[src/rtl/serial_link_vc_tx_scheduler.sv]
// rtl/serial_link_vc_tx_scheduler.sv - VC egress scheduler: credit gating, round-robin data, credit piggyback
// Optional credit flush timeout enabled by SERIAL_LINK_VC_SCHED_TIMEOUT_EN.
module serial_link_vc_tx_scheduler #(
    parameter int NumVc           = 2,
    parameter int NumCredits      = 8,
    parameter int ForceSendThresh = 4,
    parameter int CredTimeout     = 16,
    parameter int CredW           = $clog2(NumCredits + 1),
    parameter int VcW             = $clog2(NumVc)
) (
    input  logic                   clk_i,
    input  logic                   rst_ni,
    input  logic [NumVc-1:0]       vc_valid_i,
    output logic [NumVc-1:0]       vc_ready_o,
    input  logic                   cred_ret_valid_i,
    input  logic [VcW-1:0]         cred_ret_vc_i,
    input  logic [CredW-1:0]       cred_ret_cnt_i,
    input  logic [NumVc-1:0]       free_i,
    output logic                   out_valid_o,
    input  logic                   out_ready_i,
    output logic                   out_data_valid_o,
    output logic [VcW-1:0]         out_vc_o,
    output logic [VcW-1:0]         out_cred_vc_o,
    output logic [CredW-1:0]       out_cred_cnt_o,
    output logic [NumVc*CredW-1:0] tx_credit_o
);
    typedef enum logic [1:0] {StEmpty = 2'd0, StData = 2'd1, StCred = 2'd2} state_e;

    localparam logic [CredW+1:0] MaxTx   = (CredW + 2)'(NumCredits);
    localparam logic [CredW:0]   MaxPend = (CredW + 1)'(NumCredits);

    state_e           state_q, state_d;
    logic [VcW-1:0]   out_vc_q, out_vc_d;
    logic [VcW-1:0]   out_cred_vc_q, out_cred_vc_d;
    logic [CredW-1:0] out_cred_cnt_q, out_cred_cnt_d;
    logic [VcW-1:0]   rr_q, rr_d;
    logic [CredW-1:0] tx_cred_q [NumVc];
    logic [CredW-1:0] tx_cred_d [NumVc];
    logic [CredW-1:0] pend_q [NumVc];
    logic [CredW-1:0] pend_d [NumVc];
    logic [CredW-1:0] pend_eff [NumVc];
    logic [CredW-1:0] ret_cnt [NumVc];
    logic [CredW+1:0] tx_sum [NumVc];
    logic [CredW:0]   pend_sum [NumVc];
    logic [NumVc-1:0] data_here, cred_here, elig, cred_ovf;
    logic             hs, load, any_elig, to_fire;
    logic [VcW-1:0]   winner, winner_inc, sel_vc, idx;
    logic [CredW-1:0] maxpend;

    assign hs   = (state_q != StEmpty) && out_ready_i;
    assign load = (state_q == StEmpty) || hs;

    // A held data flit has already claimed one remote slot; pend_eff drops credits leaving this cycle.
    always_comb begin
        data_here = '0;
        cred_here = '0;
        elig      = '0;
        cred_ovf  = '0;
        pend_eff  = '{default: '0};
        ret_cnt   = '{default: '0};
        tx_sum    = '{default: '0};
        pend_sum  = '{default: '0};
        tx_cred_d = '{default: '0};
        pend_d    = '{default: '0};
        for (int v = 0; v < NumVc; v++) begin
            data_here[v] = (state_q == StData) && (out_vc_q == VcW'(v));
            cred_here[v] = hs && (out_cred_vc_q == VcW'(v));
            elig[v]      = vc_valid_i[v] && (tx_cred_q[v] != '0)
                           && !(data_here[v] && (tx_cred_q[v] == CredW'(1)));
            pend_eff[v]  = cred_here[v] ? (pend_q[v] - out_cred_cnt_q) : pend_q[v];
            ret_cnt[v]   = (cred_ret_valid_i && (cred_ret_vc_i == VcW'(v))) ? cred_ret_cnt_i : '0;
            tx_sum[v]    = {2'b00, tx_cred_q[v]} + {2'b00, ret_cnt[v]}
                           - (CredW + 2)'(hs && data_here[v]);
            pend_sum[v]  = {1'b0, pend_eff[v]} + (CredW + 1)'(free_i[v]);
            if (tx_sum[v] > MaxTx) begin
                tx_cred_d[v] = CredW'(NumCredits);
                cred_ovf[v]  = 1'b1;
            end else begin
                tx_cred_d[v] = tx_sum[v][CredW-1:0];
            end
            if (pend_sum[v] > MaxPend) begin
                pend_d[v] = CredW'(NumCredits);
            end else begin
                pend_d[v] = pend_sum[v][CredW-1:0];
            end
        end
    end

    always_comb begin
        any_elig = 1'b0;
        winner   = rr_q;
        idx      = '0;
        for (int i = 0; i < NumVc; i++) begin
            idx = VcW'((int'(rr_q) + i) % NumVc);
            if (!any_elig && elig[idx]) begin
                any_elig = 1'b1;
                winner   = idx;
            end
        end
        winner_inc = (winner == VcW'(NumVc - 1)) ? '0 : winner + VcW'(1);
        sel_vc  = '0;
        maxpend = pend_eff[0];
        for (int v = 1; v < NumVc; v++) begin
            if (pend_eff[v] > maxpend) begin
                maxpend = pend_eff[v];
                sel_vc  = VcW'(v);
            end
        end
    end

`ifdef SERIAL_LINK_VC_SCHED_TIMEOUT_EN
    localparam int ToW = $clog2(CredTimeout + 1);
    logic [ToW-1:0] to_cnt_q, to_cnt_d;

    assign to_fire = (to_cnt_q == ToW'(CredTimeout - 1));

    always_comb begin
        to_cnt_d = to_cnt_q;
        if ((maxpend == '0) || (hs && (out_cred_cnt_q != '0))) begin
            to_cnt_d = '0;
        end else if (!to_fire) begin
            to_cnt_d = to_cnt_q + ToW'(1);
        end
    end

    always_ff @(posedge clk_i) begin
        if (!rst_ni) begin
            to_cnt_q <= '0;
        end else begin
            to_cnt_q <= to_cnt_d;
        end
    end
`else
    assign to_fire = 1'b0;
`endif

    always_ff @(posedge clk_i) begin
        if (!rst_ni) begin
            state_q        <= StEmpty;
            out_vc_q       <= '0;
            out_cred_vc_q  <= '0;
            out_cred_cnt_q <= '0;
            rr_q           <= '0;
            for (int v = 0; v < NumVc; v++) begin
                tx_cred_q[v] <= CredW'(NumCredits);
                pend_q[v]    <= '0;
            end
        end else begin
            state_q        <= state_d;
            out_vc_q       <= out_vc_d;
            out_cred_vc_q  <= out_cred_vc_d;
            out_cred_cnt_q <= out_cred_cnt_d;
            rr_q           <= rr_d;
            for (int v = 0; v < NumVc; v++) begin
                tx_cred_q[v] <= tx_cred_d[v];
                pend_q[v]    <= pend_d[v];
            end
        end
    end

    always_comb begin
        state_d        = state_q;
        out_vc_d       = out_vc_q;
        out_cred_vc_d  = out_cred_vc_q;
        out_cred_cnt_d = out_cred_cnt_q;
        rr_d           = rr_q;
        if (load) begin
            if (any_elig) begin
                state_d        = StData;
                out_vc_d       = winner;
                out_cred_vc_d  = sel_vc;
                out_cred_cnt_d = maxpend;
                rr_d           = winner_inc;
            end else if ((maxpend >= CredW'(ForceSendThresh)) || to_fire) begin
                state_d        = StCred;
                out_cred_vc_d  = sel_vc;
                out_cred_cnt_d = maxpend;
            end else begin
                state_d = StEmpty;
            end
        end
    end

    always_comb begin
        vc_ready_o = '0;
        if (load && any_elig) begin
            vc_ready_o[winner] = 1'b1;
        end
        out_valid_o      = (state_q != StEmpty);
        out_data_valid_o = (state_q == StData);
        out_vc_o         = out_vc_q;
        out_cred_vc_o    = out_cred_vc_q;
        out_cred_cnt_o   = out_cred_cnt_q;
        tx_credit_o      = '0;
        for (int v = 0; v < NumVc; v++) begin
            tx_credit_o[v*CredW +: CredW] = tx_cred_q[v];
        end
    end

    assert property (@(posedge clk_i) disable iff (!rst_ni) cred_ovf == '0);

endmodule

[config.mk]
export PLATFORM = ihp-sg13g2
export DESIGN_NAME = serial_link_vc_tx_scheduler
export DESIGN_NICKNAME = d
export VERILOG_FILES = /design/src/rtl/serial_link_vc_tx_scheduler.sv
export SDC_FILE = /design/constraint.sdc
export NUM_CORES = 1
export LEC_CHECK = 0
export ABC_AREA = 1
export BUFFER_PORTS_ARGS = -buffer_cell sg13g2_buf_1
export CORE_ASPECT_RATIO = 0.8
export CORE_UTILIZATION = 53
export CTS_CLUSTER_DIAMETER = 120
export CTS_CLUSTER_SIZE = 6
export DETAILED_ROUTE_END_ITERATION = 8
export GPL_TIMING_DRIVEN = 1
export HOLD_SLACK_MARGIN = 0.1
export PLACE_DENSITY_LB_ADDON = 0.12
export SETUP_SLACK_MARGIN = 0.1
export SYNTH_ARGS = -nofsm -noshare
export SYNTH_HDL_FRONTEND = slang
export SYNTH_SLANG_ARGS = --single-unit
[constraint.sdc]
create_clock -name clk_i -period 1.3 [get_ports clk_i]
set_clock_uncertainty 0.05 [all_clocks]
set_input_delay 0.195 -clock clk_i [delete_from_list [all_inputs] [get_ports clk_i]]
set_output_delay 0.195 -clock clk_i [all_outputs]
set_load 0.02 [all_outputs]
==> qor.txt, run 1 <==
status - complete, but fails checks
failing checks - negative setup slack
worst vdd ir - 0.009669 V
worst skew pair latency - 0.20 ns
die area - 0.01412 mm²
largest cells by area after synthesis - dfrbpq_1, xnor2_1, nand2_1
die width - 128.6 µm
Layout Area Growth over Synthesis - 48.68%
vias per cell - 4.623
GRT overflow - 0
Slew HR - 92.12%
Internal - 2.995 mW
GP Congestion - 0.4714
share of power burned in the clock network - 6.6%
WP data arrival - 1.56 ns
Final Hold Vio Count - 0
share of cells above drive strength 1 - 23.22%
IO buf count - 30
reg2reg end - tx_cred_q[0][1]
clk buf depth - 2
clock sinks - 25
Synth Cell Area - 0.003712 mm²
vias in the first global route - 2324
initial antenna violation count - 0
register area share after synthesis - 32.99%
post-synthesis area per instance - 12.58 µm²
Vias - 2270
CP Capture Type - flop
HPWL after DPL - 6.227 mm
fmax - 649.7 MHz
Antenna Nets Post-Route - 0
R2R depth - 14
antenna fix cells - 0
Logic pwr share - 62.7%
hold path depth - 3
largest net degree at the start of global routing - 9
Die Height - 109.9 µm
Synth top area share - 32.99%
Post-Synthesis Cells - 295
first-pass GRT wire length - 12.92 mm
CP max FO - 4
Tapcells - 0
worst reg2reg startpoint - state_q[1]
Crit Path Class - reg2reg
top-count cell post-synth - nand2_1
sequential share of power - 30.7%
initial drt markers - 92
Initial Util - 55.51%
min-delay worst type - in2reg
TritonCTS clock tree - built
flops & latches, synth - 25
worst-margin pin slew - 0.1975 ns
FF-to-FF setup slack - -0.24 ns
RSZ-0062 raised after global routing - yes
sw power - 1.928 mW
Required @ worst endpoint - 1.32 ns
cts bufs inserted - 5
Row Count - 19
final net count - 503
number of max-fanout violations in the final report - 0
GRT Overall Usage - 8.064%
I/O pin count - 31
cts hold-fix bufs - 0
post-synth top area cell - dfrbpq_1
Tot Pwr - 4.923 mW
synth warn - 1
clock-pin slew on the worst setup and hold paths - 0.05 ns
Final Util - 82.53%
Critical Path Source Type - flop
WL final - 8.079 mm
worst setup margin - -0.2393 ns
Main synth FF type - dfrbpq_1
final setup violation count - 27
WHS Endpoint - pend_q[0][0]
Period minus WS final - 1.539 ns
Fillers - 260
top cells by count, synth - nand2_1, inv_1, nor2_1, xnor2_1, dfrbpq_1
CTS H-Tree Depth - 2
DR WL/cell - 16.45 µm
CORE AREA - 0.006688 mm²
Sw Share - 39.16%
# DRC - 0
Leak - 114.5 nW
Slew Viols, Final - 0
fin crit share - 118.4%
pwr/cell area - 892.0 mW/mm²
max_cap viols - 0
count of cell types in the netlist - 26
Root Driver - buf_4
hold_sp - free_i[0]
first-pass iteration count of the detailed router - 4
==> stage by stage <==
step	setup TNS, ns	std cells	setup slack (ns)	instance area (µm²)	hold slack, ns
after floorplan	-1.110	319	-0.09095	3921	0.2308
after global placement	-2.598	451	-0.1872	4899	0.2751
after detailed placement	-3.497	451	-0.2139	4899	0.2698
after CTS	-3.188	480	-0.1881	5331	0.1901
after global routing	-7.395	491	-0.3653	5519	0.1896
final	-4.383	491	-0.2393	5519	0.2001
==> critical path, stage by stage (launching register included) <==
cell and delay, ns:
dfrbpq_2 0.20, buf_8 0.08, nor2b_2 0.08, buf_1 0.09
nand3_1 0.10, nand2b_2 0.14, xor2_1 0.12, nand2_2 0.05
nand2_2 0.06, nand2_2 0.04, nand2_2 0.06, nand2_2 0.04
a21oi_2 0.06, nand2b_2 0.15, nor3_2 0.11
==> cells by family after synthesis <==
logic type / share of synthesized area, %
compound gates: 7.380
xor+xnor: 13.29
buf+inv: 6.158
flops: 32.99
other cells: 0.1955
simple gates: 39.98
==> layout by cell type (no fill, tap or decap), drive strengths merged, types with 3 or more instances in the layout <==
master and instances:
a21oi 20, buf 169, nand3 18, dfrbpq 25, o21ai 5, nor3 13
and2 3, nor2 32, nand2 65, xnor2 27, inv 44, nand2b 13
tiehi 25, nor2b 17, xor2 7
==> worst max path at each step <==
stage | startpoint | end | slack, ns | depth (start not counted)
after floorplan | state_q[0] | tx_cred_q[0][7] | -0.09 | 12
after global placement | out_ready_i | pend_q[0][2] | -0.19 | 11
after detailed placement | out_ready_i | out_cred_cnt_o[2] | -0.21 | 15
after CTS | state_q[0] | tx_cred_q[0][3] | -0.19 | 13
after global routing | state_q[1] | tx_cred_q[0][1] | -0.37 | 14
final | state_q[1] | tx_cred_q[0][1] | -0.24 | 14
==> what timing repair did <==
item	4_1_cts	5_1_grt
setup buffers	21	11
pin swaps	26	20
endpoints found under the setup margin	27	27
resized for setup	41	21
==> layer usage <==
layer	share of wire (%)	up-vias	routed length, µm	global-route usage (%)
Metal1	-	1309	-	-
Metal2	56	934	4487	19.64
Metal3	43	27	3440	13.23
Metal4	1.9	0	151	0
Metal5	0	-	0	0
==> power groups by stage <==
stage / combinational (mW) / clock (mW) / sequential, mW
finish: 3.09 / 0.323 / 1.51
global route: 3.40 / 0.368 / 1.53
CTS: 2.89 / 0.336 / 1.50
detailed placement: 2.54 / 0 / 1.51
global placement: 2.46 / 0 / 1.51
floorplan: 1.56 / 0 / 1.58
==> final cells by class <==
cell class,instances,area (µm²),area share (%)
clock buffers,5,72.58,1.315
clock inverters,3,16.33,0.2959
inverters,41,243.1,4.405
multi-input cells,228,2459,44.54
flip-flops and latches,25,1236,22.39
tie cells,25,181.4,3.287
repair buffers,164,1312,23.77
==> sequential cells by signal, indices dropped and copies added (netlist names) <==
register	count
out_cred_cnt_o	4
out_vc_o	1
tx_cred_q	8
state_q	2
pend_q	8
rr_q	1
out_cred_vc_o	1
Note: power is estimated with default switching activity, not from simulation.
==> inputs of run 2 (changes only) <==
--- a/config.mk
+++ b/config.mk
@@ -8,6 +8,7 @@
 export ABC_AREA = 1
 export BUFFER_PORTS_ARGS = -buffer_cell sg13g2_buf_1
 export CORE_ASPECT_RATIO = 0.8
+export CORE_MARGIN = 24
 export CORE_UTILIZATION = 53
 export CTS_CLUSTER_DIAMETER = 120
 export CTS_CLUSTER_SIZE = 6
==> run 2 against run 1 <==
  * The flow still finishes with violations (negative setup slack)
  * Combinational power rose by 7.1%
  * First-iteration DRC count grew 150%
  * Routed wire length increased by 27%
==> qor.txt, run 2 (same netlist as run 1, synthesis figures left out) <==
Internal - 3.034 mW (+1.3%)
Row Count - 19 (unchanged)
worst vdd ir - 0.01026 V (+6.2%)
share of cells above drive strength 1 - 24.65% (+1.4 points)
DP Cell Count - 454 (+0.67%)
clock-pin slew on the worst setup and hold paths - 0.05 ns (about the same)
clk buf depth - 2 (unchanged)
clock sinks - 25 (unchanged)
GP Congestion - 0.4716 (about the same)
Final Hold Vio Count - 0 (unchanged)
failing checks - negative setup slack
GRT Overall Usage - 7.215% (-0.85 points)
Leak - 109.1 nW (-4.7%)
fmax - 612.3 MHz (-5.8%)
RSZ-0062 raised after global routing - yes
number of max-fanout violations in the final report - 0 (unchanged)
Non-Filler Instances - 503 (+2.4%)
Tapcells - 0 (unchanged)
vias in the first global route - 2416 (+4.0%)
IO buf count - 30 (unchanged)
Crit Path Class - reg2reg
HPWL after DPL - 6.655 mm (+6.9%)
Slew Viols, Final - 0 (unchanged)
max_cap viols - 0 (unchanged)
Tot Pwr - 5.148 mW (+4.6%)
status - complete, but fails checks
Antenna Nets Post-Route - 0 (unchanged)
worst setup margin - -0.3333 ns (-0.09400 ns)
hold path depth - 3 (unchanged)
CORE AREA - 0.006688 mm² (unchanged)
Slew HR - 90.92% (-1.2 points)
sw power - 2.114 mW (+9.6%)
Fillers - 237 (-8.8%)
initial drt markers - 227 (+150%)
WP data arrival - 1.66 ns (+0.10 ns)
Initial Util - 55.51% (unchanged)
dpl cell area - 0.004930 mm² (+0.63%)
worst skew pair latency - 0.20 ns (about the same)
TritonCTS clock tree - built
final net count - 515 (+2.4%)
most frequent cells in the layout - buf_1, nand2_2, inv_1
first-pass iteration count of the detailed router - 4 (unchanged)
Root Driver - buf_4
antenna fix cells - 0 (unchanged)
most common cell after layout, fill and taps aside - buf_1
Logic pwr share - 64.2% (+1.5 points)
fin crit share - 125.6% (+7.2 points)
largest net degree at the start of global routing - 9 (unchanged)
CP Capture Type - flop
DR WL/cell - 20.34 µm (+24%)
Vias - 2601 (+15%)
CP max FO - 8 (+4)
multi-input logic area - 0.002498 mm² (+1.6%)
Die Height - 122.9 µm (+12%)
die area - 0.01739 mm² (+23%)
min-delay worst type - in2reg
worst-margin pin slew - 0.2277 ns (+0.03021 ns)
I/O pin count - 31 (unchanged)
vias per cell - 5.171 (+12%)
WL final - 10.23 mm (+27%)
share of power burned in the clock network - 6.4% (-0.2 points)
die width - 141.6 µm (+10%)
Required @ worst endpoint - 1.33 ns (about the same)
first-pass GRT wire length - 14.41 mm (+11%)
Reg area - 0.001234 mm² (-0.15%)
Finished Cell Area - 0.005666 mm² (+2.7%)
cts bufs inserted - 5 (unchanged)
# DRC - 0 (unchanged)
sequential share of power - 29.3% (-1.4 points)
GRT overflow - 0 (unchanged)
initial antenna violation count - 0 (unchanged)
Setup TNS - -5.694 ns (-1.311 ns)
pwr/cell area - 908.5 mW/mm² (+1.9%)
final setup violation count - 27 (unchanged)
CTS H-Tree Depth - 2 (unchanged)
cts hold-fix bufs - 0 (unchanged)
Layout Area Growth over Synthesis - 52.64%
Critical Path Source Type - flop
R2R depth - 16 (+2)
Sw Share - 41.06% (+1.9 points)
Period minus WS final - 1.633 ns (+0.09400 ns)
run 2: cell types whose count changed in the layout (fill, tap and decap cells not counted), moves of 2 or more:
cell and delta:
buf_2 -2, buf_1 +12, nand2_2 +9, nand2_1 -9
run 2: worst paths after layout:
path / start / end / slack, ns
setup / recovery: out_cred_cnt_o[1] / out_cred_cnt_o[0] / -0.33
hold / removal: free_i[0] / pend_q[0][0] / 0.22
setup reg to reg: out_cred_cnt_o[1] / out_cred_cnt_o[0] / -0.33
hold reg to reg: rr_q / rr_q / 0.33
run 2: power groups by stage:
stage | sequential, mW | clock (mW) | combinational [mW]
after floorplan | 1.58 | 0 | 1.56
final | 1.51 | 0.331 | 3.31
after detailed placement | 1.52 | 0 | 2.52
after global placement | 1.51 | 0 | 2.46
after CTS | 1.51 | 0.338 | 2.94
after global routing | 1.53 | 0.373 | 3.61
run 2: stage by stage:
| step | worst slack [ns] | utilization (%) | hold slack [ns] |
|---|---|---|---|
| after floorplan | -0.09095 | - | 0.2308 |
| after CTS | -0.1857 | 81.61 | 0.2073 |
| after global placement | -0.1625 | 73.71 | 0.2683 |
| after detailed placement | -0.2195 | 73.71 | 0.2774 |
| final | -0.3333 | 84.73 | 0.2168 |
| after global routing | -0.4776 | 84.73 | 0.2147 |
run 2: critical path: stages, from the launching register on:
cell      delay, ns
dfrbpq_2       0.26
buf_1          0.10
buf_1          0.08
xnor2_1        0.09
xnor2_1        0.12
nor2_1         0.06
nor2b_2        0.10
inv_2          0.05
nand2_1        0.05
nand2_2        0.06
a21oi_2        0.08
nand2_2        0.09
nand2_2        0.08
nand2_2        0.06
nand2_1        0.06
nor2_2         0.04
nor2_1         0.07
run 2: routing by layer:
| metal | vias up | GRT usage, % | wire length [µm] |
|---|---|---|---|
| Metal1 | 1338 | - | - |
| Metal2 | 1111 | 18.68 | 5245 |
| Metal3 | 150 | 10.82 | 3992 |
| Metal4 | 2 | 0.1816 | 987 |
| Metal5 | - | 0 | 6 |
run 2: repair_timing:
action,CTS,global route
gates cloned,0,0
resized for setup,48,22
setup buffers,28,13
endpoints found under the setup margin,27,27
pin swaps,25,33
run 2: layout make-up:
class | count | area share [%]
clock inverters | 3 | 0.2882
flip-flops and latches | 25 | 21.77
tie cells | 25 | 3.202
clock buffers | 5 | 1.281
repair buffers | 176 | 25.04
multi-input cells | 228 | 44.09
inverters | 41 | 4.323
